### src/rtl/vram_arb_pkg.sv
// Shared encodings for the VRAM access arbiter: grant states, read source tags
// and the fixed RAM read latency.
package vram_arb_pkg;

    typedef enum logic [1:0] {
        S_IDLE = 2'd0,
        S_DISP = 2'd1,
        S_HOST = 2'd2
    } grant_state_t;

    typedef enum logic [1:0] {
        TAG_NONE = 2'd0,
        TAG_DISP = 2'd1,
        TAG_HOST = 2'd2
    } src_tag_t;

    localparam int unsigned VRAM_RD_LATENCY = 2;

endpackage

### src/rtl/vram_access_arbiter_fifo.sv
// Host request FIFO for the VRAM arbiter: synchronous, show-ahead head entry,
// asynchronous active-low reset. DEPTH must be a power of two, >= 2.
module vram_req_fifo #(
    parameter int unsigned WIDTH = 21,
    parameter int unsigned DEPTH = 4
) (
    input  logic                     clk,
    input  logic                     rst_n,
    input  logic                     push,
    input  logic                     pop,
    input  logic [WIDTH-1:0]         din,
    output logic [WIDTH-1:0]         dout,
    output logic                     full,
    output logic                     empty,
    output logic [$clog2(DEPTH):0]   level
);

    localparam int unsigned PTR_W = $clog2(DEPTH);
    localparam int unsigned LVL_W = PTR_W + 1;

    logic [WIDTH-1:0] mem [DEPTH];
    logic [PTR_W-1:0] wr_ptr;
    logic [PTR_W-1:0] rd_ptr;
    logic             push_ok;
    logic             pop_ok;

    assign full    = (level == LVL_W'(DEPTH));
    assign empty   = (level == '0);
    assign push_ok = push && !full;
    assign pop_ok  = pop && !empty;
    assign dout    = mem[rd_ptr];

    always_ff @(posedge clk) begin
        if (push_ok) begin
            mem[wr_ptr] <= din;
        end
    end

    always_ff @(posedge clk or negedge rst_n) begin
        if (!rst_n) begin
            wr_ptr <= '0;
            rd_ptr <= '0;
            level  <= '0;
        end else begin
            if (push_ok) begin
                wr_ptr <= wr_ptr + PTR_W'(1);
            end
            if (pop_ok) begin
                rd_ptr <= rd_ptr + PTR_W'(1);
            end
            case ({push_ok, pop_ok})
                2'b10:   level <= level + LVL_W'(1);
                2'b01:   level <= level - LVL_W'(1);
                default: level <= level;
            endcase
        end
    end

endmodule

### src/rtl/vram_access_arbiter.sv
// Single-port VRAM arbiter: display reads have absolute priority, host requests queue in a FIFO.
// Optional `VRAM_BLANK_WRITE_EN restricts host writes at the FIFO head to blanking intervals.
module vram_access_arbiter
    import vram_arb_pkg::*;
#(
    parameter int unsigned ADDR_W     = 12,
    parameter int unsigned DATA_W     = 8,
    parameter int unsigned FIFO_DEPTH = 4
) (
    input  logic                          pixel_clock,
    input  logic                          reset_n,
    input  logic                          blank,
    input  logic                          disp_req,
    input  logic [ADDR_W-1:0]             disp_addr,
    output logic                          disp_rvalid,
    output logic [DATA_W-1:0]             disp_rdata,
    input  logic                          host_valid,
    output logic                          host_ready,
    input  logic                          host_we,
    input  logic [ADDR_W-1:0]             host_addr,
    input  logic [DATA_W-1:0]             host_wdata,
    output logic                          host_rvalid,
    output logic [DATA_W-1:0]             host_rdata,
    output logic                          ram_en,
    output logic                          ram_we,
    output logic [ADDR_W-1:0]             ram_addr,
    output logic [DATA_W-1:0]             ram_wdata,
    input  logic [DATA_W-1:0]             ram_rdata,
    output logic [$clog2(FIFO_DEPTH):0]   fifo_level,
    output logic [15:0]                   stall_count
);

    localparam int unsigned ENTRY_W = 1 + ADDR_W + DATA_W;

    logic               fifo_push;
    logic               fifo_pop;
    logic               fifo_full;
    logic               fifo_empty;
    logic [ENTRY_W-1:0] fifo_din;
    logic [ENTRY_W-1:0] fifo_head;
    logic               head_we;
    logic [ADDR_W-1:0]  head_addr;
    logic [DATA_W-1:0]  head_wdata;
    logic               host_eligible;

    grant_state_t       state;
    grant_state_t       grant_next;
    src_tag_t           tag_in;
    src_tag_t           tag_pipe [VRAM_RD_LATENCY];
    logic               ram_we_next;
    logic [ADDR_W-1:0]  ram_addr_next;
    logic [DATA_W-1:0]  ram_wdata_next;

    assign fifo_din                          = {host_we, host_addr, host_wdata};
    assign {head_we, head_addr, head_wdata}  = fifo_head;
    assign host_ready                        = !fifo_full;
    assign fifo_push                         = host_valid && !fifo_full;
    assign fifo_pop                          = (grant_next == S_HOST);

    vram_req_fifo #(
        .WIDTH (ENTRY_W),
        .DEPTH (FIFO_DEPTH)
    ) u_fifo (
        .clk   (pixel_clock),
        .rst_n (reset_n),
        .push  (fifo_push),
        .pop   (fifo_pop),
        .din   (fifo_din),
        .dout  (fifo_head),
        .full  (fifo_full),
        .empty (fifo_empty),
        .level (fifo_level)
    );

`ifdef VRAM_BLANK_WRITE_EN
    // A write held at the head also blocks every entry behind it, keeping FIFO order.
    assign host_eligible = !head_we || blank;
`else
    logic blank_unused;
    assign blank_unused  = blank;
    assign host_eligible = 1'b1;
`endif

    always_comb begin
        grant_next     = S_IDLE;
        tag_in         = TAG_NONE;
        ram_we_next    = 1'b0;
        ram_addr_next  = '0;
        ram_wdata_next = '0;
        if (disp_req) begin
            grant_next    = S_DISP;
            tag_in        = TAG_DISP;
            ram_addr_next = disp_addr;
        end else if (!fifo_empty && host_eligible) begin
            grant_next     = S_HOST;
            tag_in         = head_we ? TAG_NONE : TAG_HOST;
            ram_we_next    = head_we;
            ram_addr_next  = head_addr;
            ram_wdata_next = head_we ? head_wdata : '0;
        end
    end

    always_ff @(posedge pixel_clock or negedge reset_n) begin
        if (!reset_n) begin
            state       <= S_IDLE;
            ram_we      <= 1'b0;
            ram_addr    <= '0;
            ram_wdata   <= '0;
            stall_count <= '0;
            for (int unsigned i = 0; i < VRAM_RD_LATENCY; i++) begin
                tag_pipe[i] <= TAG_NONE;
            end
        end else begin
            state     <= grant_next;
            ram_we    <= ram_we_next;
            ram_addr  <= ram_addr_next;
            ram_wdata <= ram_wdata_next;
            tag_pipe[0] <= tag_in;
            for (int unsigned i = 1; i < VRAM_RD_LATENCY; i++) begin
                tag_pipe[i] <= tag_pipe[i-1];
            end
            if (!fifo_empty && (grant_next != S_HOST) && (stall_count != 16'hFFFF)) begin
                stall_count <= stall_count + 16'd1;
            end
        end
    end

    // The registered state is the current RAM owner, so the strobe follows it directly.
    assign ram_en      = (state != S_IDLE);
    assign disp_rvalid = (tag_pipe[VRAM_RD_LATENCY-1] == TAG_DISP);
    assign host_rvalid = (tag_pipe[VRAM_RD_LATENCY-1] == TAG_HOST);
    assign disp_rdata  = disp_rvalid ? ram_rdata : '0;
    assign host_rdata  = host_rvalid ? ram_rdata : '0;

endmodule

### config.mk
export PLATFORM = ihp-sg13g2
export DESIGN_NAME = vram_access_arbiter
export DESIGN_NICKNAME = d
export VERILOG_FILES = /design/src/rtl/vram_arb_pkg.sv /design/src/rtl/vram_access_arbiter_fifo.sv /design/src/rtl/vram_access_arbiter.sv
export SDC_FILE = /design/constraint.sdc
export NUM_CORES = 1
export LEC_CHECK = 0
export ABC_AREA = 1
export BUFFER_PORTS_ARGS = -buffer_cell sg13g2_buf_2
export CAP_MARGIN = 20
export CELL_PAD_IN_SITES_DETAIL_PLACEMENT = 0
export CELL_PAD_IN_SITES_GLOBAL_PLACEMENT = 1
export CORE_ASPECT_RATIO = 0.7
export CORE_MARGIN = 20
export CORE_UTILIZATION = 45
export DETAILED_ROUTE_END_ITERATION = 6
export PLACE_DENSITY_LB_ADDON = 0.2
export SLEW_MARGIN = 10
export SYNTH_ARGS = -nofsm -noshare
export SYNTH_HDL_FRONTEND = slang
export SYNTH_SLANG_ARGS = --single-unit
### constraint.sdc
create_clock -name pixel_clock -period 2.3 [get_ports pixel_clock]
set_clock_uncertainty 0.1 [all_clocks]
set_input_delay 0.23 -clock pixel_clock [delete_from_list [all_inputs] [get_ports pixel_clock]]
set_output_delay 0.23 -clock pixel_clock [all_outputs]
set_load 0.03 [all_outputs]
### Yosys cells after proc, flatten, opt, wreduce, memory -nomap -nowiden

Memory sizes are Yosys's and may differ from the RTL's.
Index checks and enable logic that the tools add are counted.
Widths: inputs -> output; s select.

* bits in read-only memories: 0
* logic and storage cells: 51
* latch bits: 0
* RAM bits: 84
* register bits after elaboration: 50
* memories: 1

Memories
* u_fifo.mem: depth 4, bits a word 21, read ports 1, clocked after Yosys merged registers in 0, wr ports 1, line vram_access_arbiter_fifo.sv:21 `logic [WIDTH-1:0] mem [DEPTH];`

* shifts and indexed selects: 0
* add/sub/neg operators: 5
* reduce and logical (&&, ||, !) cells: 10
* magnitude comparators: 0
* $mul: 0
* multiplexer cells: 17
* equal/unequal tests: 8
* div/mod/pow operators: 0
* bitwise gates (word level): 0

Operators with widths (number)
* $mux 8: 5
* $mux 12: 2
* $add 16x1->16 const B: 1
* $ne 16x16->1 const B: 1
* $mux 2: 5
* $eq 2x2->1 const B: 3
* $pmux 3 s2: 1
* $logic_and 1x1->1: 5
* $add 2x1->2 const B: 2
* $eq 2x1->1 const B: 2
* $mux 1: 4
* $reduce_bool 2->1: 2
* $add 3x1->3 const B: 1
* $eq 3x3->1 const B: 1
* $logic_not 3->1: 1
* $sub 3x1->3 const B: 1
* $logic_not 1->1: 2
* $ne 2x2->1 const B: 1

### Depth between registers and ports, before layout

Gate-level depths: netlist of the first run.

* depth after elaboration: 7
* gate-level depth with buffers: 12
* depth with buffers taken out: 11

### Modules after synthesis

A second synthesis of the first run with hierarchy kept.

* cell total of the unflattened synthesis: 681
* area, all modules: 11331.9 um^2

Modules (own cells, without submodules)
* vram_req_fifo: cells each 461, area an instance 7817.5 um^2, instances 1, sequential area each 4458.0 um^2
* vram_access_arbiter: cells each 220, area an instance 3514.5 um^2, instances 1, sequential area each 2057.5 um^2

### Worst setup path after synthesis of the first run

No wires, ideal clock.

* kind: register to register
* start: register stall_count[1]
* end: register stall_count[4]
* cell stages (with the launch flop): 13
* data arrival time: 1.587 ns
* path slack: 0.494 ns
* setup time: 0.119 ns
* period minus slack after synthesis: 1.806 ns
* cell sequence: dfrbpq_1 nand2_2 nor3_2 nand4_1 nor3_2 nand3_1 nor3_2 nand3_1 buf_4 nand2_2 buf_8 nand2_2 nand2_2

* word-level cells in the longest chain between the ends: 2
* elaborated cells between the ends (all ways): 3

RTL lines
* start: declaration: line vram_access_arbiter.sv:30 `output logic [15:0] stall_count`
* start signal: assignment: line vram_access_arbiter.sv:123 `stall_count <= stall_count + 16'd1;`
* parallel branches: the longest is 2 deep, another holds $add 16x1->16

Parallel ways; which one is timed is not known.
A chain may end at the register's enable or synchronous reset.

### Worst setup path after layout of the first run

* start: register stall_count[1]
* end: register stall_count[0]

* word-level cells in the longest chain between the ends: 2

RTL lines
* $ne 16x16->1: line vram_access_arbiter.sv:122 `if (!fifo_empty && (grant_next != S_HOST) && (stall_count != 16'hFFFF)) begin`
* $logic_and 1x1->1: line vram_access_arbiter.sv:122

Every way passes these cells.

==> summary.log, run 1 <==
[critical_path] arrival time of data at the critical path endpoint 2.18 ns
[layout] highest-count cells in the layout ignoring fill and taps sg13g2_o21ai_1 (135), sg13g2_dfrbpq_1 (133), sg13g2_nand2_1 (109), sg13g2_buf_2 (109), sg13g2_inv_1 (103)
[critical_path] required arrival time at the worst endpoint 2.45 ns
[critical_path] Critical Path Max Stage Delay 0.22 ns
[clock_network] number of buffers on the longest clock path 3
[critical_path] Most Frequent Cell on Critical Path sg13g2_nor3_2
[timing] number of slew-limit violations in the final report 0
[global_routing] number of global-route vias before repair 5418
[timing] Worst Tran Pin Value 0.4080 ns
[clock_network] maximum level of the CTS H-tree 5
[clock_network] TritonCTS Buffers 49
[synthesis] prevailing post-synth register cell sg13g2_dfrbpq_1
[floorplanning] DIE WIDTH 227.8 µm
[pwr] total design power 9.761 mW
[timing] Hold Fails Final Rpt 0
[route] Routed WL 21.13 mm
[hold_path] Hold WC Path Type input port to flip-flop
[synthesis] Cell Area, Synth 11100 µm²
[timing] period utilisation layout 88.46%
[clock_network] source-to-sink clock delay at the later pin of the worst-skew pair 0.37 ns
[layout] post-synthesis to final-layout area growth 32.83%
[floorplanning] Core Rows 34
[layout] commonest non-fill, non-tap cell in the layout sg13g2_o21ai_1
[route] uppermost routed layer Metal4
[placement] total of buffers placed on input and output ports 104
[route] Vias 5141
[timing] Rel. slew slack 83.73%
[run_status] violated checks fanout limit
[timing] Max Clk Rate 491.5 MHz
[route] post-DR vias/cell 5.225
[synthesis] register bit total from synthesis 133
[critical_path] type of destination of the critical path flip-flop
[timing] setup total negative slack 0 ns
[global_routing] largest net degree at the start of global routing 17
[layout] ratio of cells with drive above 1 in the final layout 18.90%
[pwr] total power density per cell area 661.8 nW/µm²
[floorplanning] core outline area 24060 µm²
[route] Metal3 wire length 9.601 mm
[pwr] leakage power of the design 684.8 nW
[route] Final ANT Viol Nets 0
[floorplanning] I/O pin count 106
[critical_path] highest net fanout along the worst path 8
[global_routing] number of antenna violations at the first check in global routing 0
[route] Metal4 wire length 307 µm
[layout] number of antenna cells inserted 0
[floorplanning] effective utilization at floorplan 46.15%
[global_routing] leftover overflow at the end of global routing 0
[floorplanning] area enclosed by the die boundary 39040 µm²
[placement] post-detailed-placement half-perimeter wirelength 15.68 mm
[run_status] status finished with violations
[route] total routed wire length on the Metal2 layer 11.23 mm
[timing] setup-violating endpoint count in the final report 0
[global_routing] first-pass GRT wire length 33.53 mm
[critical_path] type of the worst setup path flip-flop to flip-flop
[synthesis] Synth Instances 694
[route] TritonRoute pass-1 iters 4
[timing] shortest period the worst path allows 2.035 ns
[route] DRT iter0 DRCs 176
[critical_path] register-to-register setup slack 0.27 ns
[synthesis] sequential-to-total area share from yosys stat 58.68%
[layout] final net count 1027
[clock_network] clock transition at the registers of the reported paths 0.02 ns
[synthesis] Yosys warnings 1
[timing] pins over their fanout limit 1
[clock_network] clock net sink count 133
[route] DRC Markers 0
[critical_path] list of cells traversed by the critical path nand2_2, nor3_2, nand4_1, buf_2, nor3_2, nand3_1, nor3_2, nand3_1, nand2_2, buf_8, nand2_1, nand2_1
[timing] RSZ-0062 raised after global routing no
[placement] final weighted congestion in routability-driven placement 0.5337
[critical_path] launching element type of the critical path flip-flop
[synthesis] synthesized area per cell 16.00 µm²
[floorplanning] num tapcells 0
[pwr] maximum ir drop on the vdd rail 7744 µV
[route] detailed-route wire length per cell 21.48 µm
[clock_network] clock tree from TritonCTS done
[clock_network] Root Buffer Master sg13g2_buf_8
[flow_run] max-capacitance violation count 0
[global_routing] aggregate global-route resource usage 7.347%
[floorplanning] overall die height 171.4 µm
[synthesis] number of library cell types mapped by synthesis 23
[critical_path] worst-path cell with the longest stage delay sg13g2_dfrbpq_1
kinds of logic after synthesis:
| logic type | Yosys count | synth area share [%] |
|---|---|---|
| AND/OR/NAND/NOR | 226 | 16.86 |
| AO/OA/AOI/OAI | 183 | 14.97 |
| buffers and inverters | 138 | 7.696 |
| flip-flops | 133 | 58.68 |
| XOR/XNOR | 12 | 1.569 |
| multiplexers | 1 | 0.1634 |
| other | 1 | 0.06536 |
report_power, final:
part | switching (mW) | internal, mW
combinational | 1.37 | 0.781
clock | 0.830 | 2.06
sequential | 0.302 | 4.41
total | 2.51 | 7.25
worst paths after layout:
path | start | endpoint | depth (start not counted)
max | stall_count[1] | stall_count[0] | 12
min | host_addr[1] | u_fifo.mem[0][9] | 3
max reg2reg | stall_count[1] | stall_count[0] | 12
min reg2reg | tag_pipe[3] | tag_pipe[1] | 0
max in group asynchronous | reset_n | ram_addr[2] | 5
min in group asynchronous | reset_n | stall_count[9] | 2
cell usage after synthesis, types with 2 or more instances:
library cell / n / area share (%)
sg13g2_a21oi_1: 47 / 3.8
sg13g2_buf_1: 36 / 2.4
sg13g2_buf_4: 2 / 0.26
sg13g2_dfrbpq_1: 133 / 59
sg13g2_inv_1: 98 / 4.8
sg13g2_nand2_1: 109 / 7.1
sg13g2_nand2_2: 22 / 2.2
sg13g2_nand2b_1: 16 / 1.3
sg13g2_nand3_1: 42 / 3.4
sg13g2_nand4_1: 2 / 0.20
sg13g2_nor2_1: 26 / 1.7
sg13g2_nor2b_1: 4 / 0.33
sg13g2_nor3_2: 3 / 0.44
sg13g2_o21ai_1: 135 / 11
sg13g2_xnor2_1: 7 / 0.92
sg13g2_xor2_1: 5 / 0.65
critical path, delay by kind of cell (launching register included):
kind / cells / cell delay (ns)
flops: 1 / 0.22
simple gates: 10 / 1.36
buf+inv: 2 / 0.24
registers in the layout, summed over array words and instances, names as in the netlist:
name and flops:
ram_addr 12, ram_wdata 8, tag_pipe 4, state 1, u_fifo.wr_ptr 2, u_fifo.mem 84
u_fifo.level 3, ram_we 1, stall_count 16, u_fifo.rd_ptr 2
per-layer routing:
metal / vias up / track usage [%]
Metal5: - / 0
Metal2: 2266 / 17.99
Metal1: 2825 / -
Metal3: 50 / 12.02
Metal4: 0 / 0.08090
repair_timing:
action,in CTS,in global routing
resized for setup,0,0
hold buffers,24,0
endpoints found under the hold margin,51,0
setup endpoints to repair,0,8
setup buffers,0,3
per-stage QoR:
stage	hold WS [ns]	setup WS (ns)	instances	util (%)	instance area [µm²]
4_1_cts	0.0003752	0.1764	981	61.21	14730
5_1_grt	0.001550	0.07709	984	61.30	14750
2_1_floorplan	0.08358	0.4944	777	-	11710
3_3_place_gp	0.08569	0.2823	903	53.21	12800
3_5_place_dp	0.08696	0.1809	903	53.21	12800
6_report	0.009757	0.2655	984	61.30	14750
final cells by class:
type | instances | area [µm²]
clock buffer | 49 | 1504
inverter | 99 | 540.7
tie | 84 | 609.6
timing repair buffer | 192 | 1825
sequential | 133 | 6516
clock inverter | 5 | 27.22
multi-input combinational | 422 | 3727
fill | 1255 | 9310
(Power assumes the default switching activity.)
==> run 2, diff against run 1 <==
--- a/config.mk
+++ b/config.mk
@@ -6,7 +6,7 @@
 export NUM_CORES = 1
 export LEC_CHECK = 0
 export ABC_AREA = 1
-export BUFFER_PORTS_ARGS = -buffer_cell sg13g2_buf_2
+export BUFFER_PORTS_ARGS = -buffer_cell sg13g2_buf_4
 export CAP_MARGIN = 20
 export CELL_PAD_IN_SITES_DETAIL_PLACEMENT = 0
 export CELL_PAD_IN_SITES_GLOBAL_PLACEMENT = 1
==> summary.log, run 2 (synthesized netlist as in run 1, its figures left out) <==
[timing] Rel. slew slack 83.43% [-0.30 points]
[clock_network] clock net sink count 133 [unchanged]
[run_status] status finished with violations
[global_routing] aggregate global-route resource usage 7.710% [+0.36 points]
[timing] Max Clk Rate 484.6 MHz [-1.4%]
[timing] setup-violating endpoint count in the final report 0 [unchanged]
[global_routing] largest net degree at the start of global routing 17 [unchanged]
[timing] RSZ-0062 raised after global routing no
[layout] ratio of cells with drive above 1 in the final layout 19.21% [+0.30 points]
[hold_path] cell depth of the worst min-delay path 3 [unchanged]
[route] detailed-route wire length per cell 22.43 µm [+4.4%]
[floorplanning] effective utilization at floorplan 46.15% [unchanged]
[hold_path] Worst Hold Path EP u_fifo.mem[2][1]
[timing] pins over their fanout limit 1 [unchanged]
[timing] setup total negative slack 0 ns [unchanged]
[layout] register with the most flip-flops u_fifo.mem
[critical_path] worst reg2reg path depth 12 [unchanged]
[layout] final net count 1027 [unchanged]
[layout] highest-count cells in the layout ignoring fill and taps sg13g2_o21ai_1 (135), sg13g2_dfrbpq_1 (133), sg13g2_nand2_1 (109)
[global_routing] first-pass GRT wire length 35.50 mm [+5.9%]
[pwr] leakage power of the design 668.0 nW [-2.5%]
[floorplanning] I/O pin count 106 [unchanged]
[floorplanning] overall die height 171.4 µm [unchanged]
[critical_path] arrival time of data at the critical path endpoint 2.21 ns [+0.03 ns]
[floorplanning] core outline area 24060 µm² [unchanged]
[clock_network] clock transition at the registers of the reported paths 0.02 ns [about the same]
[pwr] maximum ir drop on the vdd rail 7561 µV [-2.4%]
[hold_path] origin of the worst min-delay path host_wdata[1]
[layout] commonest non-fill, non-tap cell in the layout sg13g2_o21ai_1
[clock_network] source-to-sink clock delay at the later pin of the worst-skew pair 0.36 ns [about the same]
[pwr] total design power 9.930 mW [+1.7%]
[placement] placed cell areas 13360 µm² [+4.4%]
[critical_path] Reg-to-Reg End stall_count[2]
[floorplanning] Core Rows 34 [unchanged]
[critical_path] launching element type of the critical path flip-flop
[layout] number of cells in the finished layout apart from fillers 984 [unchanged]
[layout] post-synthesis to final-layout area growth 38.24%
[timing] period utilisation layout 89.72% [+1.3 points]
[floorplanning] DIE WIDTH 227.8 µm [unchanged]
[route] Routed WL 22.07 mm [+4.4%]
[floorplanning] num tapcells 0 [unchanged]
[timing] Hold Fails Final Rpt 0 [unchanged]
[flow_run] max-capacitance violation count 0 [unchanged]
[critical_path] type of destination of the critical path flip-flop
[route] DRT iter0 DRCs 261 [+48%]
[timing] shortest period the worst path allows 2.064 ns [+0.02909 ns]
[critical_path] register-to-register setup slack 0.24 ns [-0.03 ns]
[critical_path] required arrival time at the worst endpoint 2.44 ns [about the same]
[critical_path] startpoint of the worst register-to-register path stall_count[0]
[placement] final weighted congestion in routability-driven placement 0.5317 [-0.37%]
[timing] number of slew-limit violations in the final report 0 [unchanged]
[timing] Worst Tran Pin Value 0.4156 ns [+0.007573 ns]
[global_routing] leftover overflow at the end of global routing 0 [unchanged]
[clock_network] maximum level of the CTS H-tree 5 [unchanged]
[clock_network] clock tree from TritonCTS done
[timing] final worst slack 0.2364 ns [-0.02909 ns]
[layout] cell area after layout 15350 µm² [+4.1%]
[clock_network] TritonCTS Buffers 49 [unchanged]
[clock_network] number of buffers on the longest clock path 3 [unchanged]
[floorplanning] area enclosed by the die boundary 39040 µm² [unchanged]
[global_routing] number of antenna violations at the first check in global routing 0 [unchanged]
[route] post-DR vias/cell 5.336 [+2.1%]
[hold_path] Hold WC Path Type input port to flip-flop
[global_routing] number of global-route vias before repair 5446 [+0.52%]
[route] Vias 5251 [+2.1%]
[run_status] violated checks fanout limit
[route] TritonRoute pass-1 iters 4 [unchanged]
[placement] worst slack, placed 0.1655 ns [-0.01536 ns]
[placement] total of buffers placed on input and output ports 104 [unchanged]
[pwr] total power density per cell area 646.9 nW/µm² [-2.2%]
[clock_network] Root Buffer Master sg13g2_buf_8
[layout] Largest register FFs 84 [unchanged]
[placement] post-detailed-placement half-perimeter wirelength 16.30 mm [+3.9%]
[clock_network] post-cts gate resize count 0 [unchanged]
[layout] fillcell total 1189 [-5.3%]
[route] DRC Markers 0 [unchanged]
[route] Final ANT Viol Nets 0 [unchanged]
[critical_path] highest net fanout along the worst path 8 [unchanged]
[layout] top flop regs u_fifo.mem: 84 flops, stall_count: 16 flops, ram_addr: 12 flops
[placement] dpl cells 901 [-0.22%]
[layout] number of antenna cells inserted 0 [unchanged]
[critical_path] type of the worst setup path flip-flop to flip-flop
run 2: cell count changes in the layout (fill, tap and decap cells not counted):
cell | before | now
sg13g2_buf_1 | 58 | 52
sg13g2_buf_2 | 109 | 6
sg13g2_buf_4 | 0 | 107
sg13g2_dlygate4sd3_1 | 24 | 27
sg13g2_buf_8 | 34 | 33
run 2: worst max-delay path, stage by stage, from the launching register on:
cell             delay [ns]
sg13g2_dfrbpq_1        0.24
sg13g2_nand2_2         0.10
sg13g2_nor3_2          0.16
sg13g2_nand4_1         0.15
sg13g2_buf_2           0.12
sg13g2_nor3_2          0.13
sg13g2_nand3_1         0.21
sg13g2_nor3_2          0.12
sg13g2_nand3_1         0.13
sg13g2_buf_1           0.16
sg13g2_buf_1           0.18
sg13g2_nand3_1         0.08
sg13g2_nand2_2         0.06
run 2: final cells by class:
| cell class | count | area, µm² | area share (%) |
|---|---|---|---|
| clock buffer | 49 | 1504 | 9.799 |
| clock inverter | 5 | 27.22 | 0.1773 |
| inverter | 99 | 540.7 | 3.522 |
| multi-input combinational | 422 | 3727 | 24.28 |
| sequential | 133 | 6516 | 42.45 |
| tie | 84 | 609.6 | 3.972 |
| timing repair buffer | 192 | 2426 | 15.80 |
run 2: stage by stage:
step | util (%) | hold slack [ns]
floorplan | - | 0.08358
global placement | 55.54 | 0.09244
detailed placement | 55.54 | 0.08998
CTS | 63.73 | 0.001349
global route | 63.80 | 0.01017
finish | 63.80 | 0.01358
run 2: how the worst max path moves through the flow:
stage          depth (start not counted)      startpoint        endpoint  slack (ns)
2_1_floorplan                         12  stall_count[1]  stall_count[4]        0.49
3_3_place_gp                          11  stall_count[1]  stall_count[6]        0.29
3_5_place_dp                          11  stall_count[1]  stall_count[2]        0.17
4_1_cts                               11  stall_count[1]  stall_count[2]        0.16
5_1_grt                               12  stall_count[1]  stall_count[6]        0.05
6_report                              12  stall_count[0]  stall_count[2]        0.24
run 2: report_power, final:
| part | total [mW] | internal, mW | switching, mW |
|---|---|---|---|
| combinational | 2.29 | 0.907 | 1.38 |
| sequential | 4.73 | 4.41 | 0.319 |
| clock | 2.91 | 2.06 | 0.848 |
run 2: repair_timing:
item / CTS / global route
endpoints found under the setup margin: 0 / 8
hold buffers: 27 / 0
setup buffers: 0 / 2
endpoints found under the hold margin: 43 / 0
run 2: per-layer routing:
metal   global-route usage, %  vias up  wire, µm
Metal5                      0        -        15
Metal3                  12.54       61     10060
Metal1                      -     2822         -
Metal2                  19.07     2364     11600
Metal4                      0        4       393
==> run 3, diff against run 2 <==
--- a/config.mk
+++ b/config.mk
@@ -11,7 +11,6 @@
 export CELL_PAD_IN_SITES_DETAIL_PLACEMENT = 0
 export CELL_PAD_IN_SITES_GLOBAL_PLACEMENT = 1
 export CORE_ASPECT_RATIO = 0.7
-export CORE_MARGIN = 20
 export CORE_UTILIZATION = 45
 export DETAILED_ROUTE_END_ITERATION = 6
 export PLACE_DENSITY_LB_ADDON = 0.2
==> summary.log, run 3 (synthesized netlist as in run 1, its figures left out) <==
[global_routing] number of antenna violations at the first check in global routing 0 [unchanged]
[layout] highest-count cells in the layout ignoring fill and taps sg13g2_o21ai_1 (135), sg13g2_dfrbpq_1 (133), sg13g2_nand2_1 (109)
[floorplanning] I/O pin count 106 [unchanged]
[run_status] violated checks fanout limit
[floorplanning] effective utilization at floorplan 46.15% [unchanged]
[critical_path] startpoint of the worst register-to-register path stall_count[1]
[critical_path] launching element type of the critical path flip-flop
[timing] setup total negative slack 0 ns [unchanged]
[clock_network] number of buffers on the longest clock path 3 [unchanged]
[placement] post-detailed-placement half-perimeter wirelength 15.93 mm [-2.3%]
[timing] Rel. slew slack 86.80% [+3.4 points]
[timing] number of slew-limit violations in the final report 0 [unchanged]
[placement] dpl cells 902 [+0.11%]
[route] post-DR vias/cell 5.239 [-1.8%]
[route] Final ANT Viol Nets 0 [unchanged]
[route] DRT iter0 DRCs 201 [-23%]
[layout] Largest register FFs 84 [unchanged]
[timing] RSZ-0062 raised after global routing no
[route] Routed WL 21.81 mm [-1.2%]
[clock_network] source-to-sink clock delay at the later pin of the worst-skew pair 0.36 ns [about the same]
[route] Vias 5166 [-1.6%]
[critical_path] type of the worst setup path flip-flop to flip-flop
[timing] period utilisation layout 89.17% [-0.55 points]
[global_routing] leftover overflow at the end of global routing 0 [unchanged]
[timing] setup-violating endpoint count in the final report 0 [unchanged]
[pwr] maximum ir drop on the vdd rail 9777 µV [+29%]
[clock_network] post-cts gate resize count 0 [unchanged]
[hold_path] Hold WC Path Type input port to flip-flop
[layout] register with the most flip-flops u_fifo.mem
[global_routing] number of global-route vias before repair 5437 [-0.17%]
[critical_path] start point of the critical path stall_count[1]
[floorplanning] DIE WIDTH 222.8 µm [-2.2%]
[layout] top flop regs u_fifo.mem: 84 flops, stall_count: 16 flops, ram_addr: 12 flops
[timing] shortest period the worst path allows 2.051 ns [-0.01268 ns]
[route] DRC Markers 0 [unchanged]
[critical_path] highest net fanout along the worst path 8 [unchanged]
[clock_network] TritonCTS Buffers 49 [unchanged]
[route] TritonRoute pass-1 iters 4 [unchanged]
[layout] number of cells in the finished layout apart from fillers 986 [+0.20%]
[placement] final weighted congestion in routability-driven placement 0.4641 [-13%]
[timing] pins over their fanout limit 1 [unchanged]
[placement] total of buffers placed on input and output ports 104 [unchanged]
[clock_network] clock net sink count 133 [unchanged]
[critical_path] arrival time of data at the critical path endpoint 2.19 ns [-0.02 ns]
[layout] ratio of cells with drive above 1 in the final layout 19.27% [+0.062 points]
[pwr] total design power 9.943 mW [+0.13%]
[route] detailed-route wire length per cell 22.12 µm [-1.4%]
[run_status] status finished with violations
[critical_path] required arrival time at the worst endpoint 2.44 ns [about the same]
[hold_path] origin of the worst min-delay path host_wdata[1]
[layout] number of antenna cells inserted 0 [unchanged]
[floorplanning] Core Rows 34 [unchanged]
[pwr] total power density per cell area 647.1 nW/µm² [about the same]
[global_routing] largest net degree at the start of global routing 17 [unchanged]
[global_routing] aggregate global-route resource usage 7.899% [+0.19 points]
[floorplanning] core outline area 24060 µm² [unchanged]
[timing] Worst Tran Pin Value 0.3309 ns [-0.08466 ns]
[clock_network] clock tree from TritonCTS done
[pwr] leakage power of the design 659.6 nW [-1.3%]
[global_routing] first-pass GRT wire length 34.72 mm [-2.2%]
[clock_network] Root Buffer Master sg13g2_buf_8
[floorplanning] overall die height 166.4 µm [-2.9%]
[critical_path] type of destination of the critical path flip-flop
[floorplanning] area enclosed by the die boundary 37070 µm² [-5.0%]
[layout] final net count 1029 [+0.19%]
[layout] commonest non-fill, non-tap cell in the layout sg13g2_o21ai_1
[layout] post-synthesis to final-layout area growth 38.37% [about the same]
[layout] cell area after layout 15360 µm² [about the same]
[timing] Max Clk Rate 487.6 MHz [+0.62%]
[flow_run] max-capacitance violation count 0 [unchanged]
[placement] placed cell areas 13360 µm² [about the same]
[clock_network] clock transition at the registers of the reported paths 0.02 ns [about the same]
[clock_network] maximum level of the CTS H-tree 5 [unchanged]
[floorplanning] num tapcells 0 [unchanged]
[timing] Hold Fails Final Rpt 0 [unchanged]
[run 3: cell types whose count changed in the layout (fill, tap and decap cells not counted), sizes merged]
cell,delta
buf,+1
dlygate4sd3,+1
[run 3: metrics by stage]
step                hold WS [ns]  worst slack [ns]  utilization, %
finish                   0.02517            0.2491           63.86
global route            0.008158          0.005756           63.86
CTS                    0.0004461            0.1485           63.73
detailed placement       0.09922            0.1589           55.53
global placement         0.09444            0.2070           55.53
floorplan                0.08358            0.4944               -
[run 3: metal layers]
layer | wire, µm | vias to the layer above | GRT usage (%)
Metal5 | 0 | - | 0
Metal4 | 214 | 0 | 0
Metal3 | 9652 | 47 | 12.90
Metal2 | 11940 | 2290 | 19.25
Metal1 | - | 2829 | -
[run 3: path summary, 6_finish.rpt]
| kind | slack (ns) | depth (start not counted) | to |
|---|---|---|---|
| max | 0.25 | 12 | stall_count[11] |
| min in group asynchronous | 0.33 | 2 | stall_count[8] |
| min | 0.03 | 3 | u_fifo.mem[0][1] |
| min reg2reg | 0.11 | 0 | tag_pipe[0] |
| max reg2reg | 0.25 | 12 | stall_count[11] |
| max in group asynchronous | 1.15 | 4 | tag_pipe[0] |
[run 3: final cells by class]
| type | instances | area, µm² |
|---|---|---|
| tie | 84 | 609.6 |
| fill | 1223 | 8695 |
| clock buffer | 49 | 1504 |
| clock inverter | 5 | 27.22 |
| sequential | 133 | 6516 |
| multi-input combinational | 422 | 3727 |
| inverter | 99 | 540.7 |
| timing repair buffer | 194 | 2440 |
[run 3: where the power goes]
part           switching [mW]  internal (mW)  total (mW)
combinational            1.38          0.907        2.29
clock                   0.853           2.06        2.92
sequential              0.325           4.41        4.73
[run 3: worst max-delay path: stages (launching register included)]
cell and delay (ns):
sg13g2_dfrbpq_1 0.23, sg13g2_nand2_2 0.10, sg13g2_nor3_2 0.17, sg13g2_nand4_1 0.15
sg13g2_buf_2 0.11, sg13g2_nor3_2 0.13, sg13g2_nand3_1 0.20, sg13g2_nor3_2 0.11
sg13g2_nand3_1 0.19, sg13g2_nand2_2 0.14, sg13g2_buf_2 0.18, sg13g2_nand2_1 0.07
sg13g2_nand2_1 0.03
[run 3: timing repair]
action,in CTS,in global routing
hold buffers,27,1
setup buffers,0,2
setup endpoints to repair,0,8
endpoints found under the hold margin,49,2
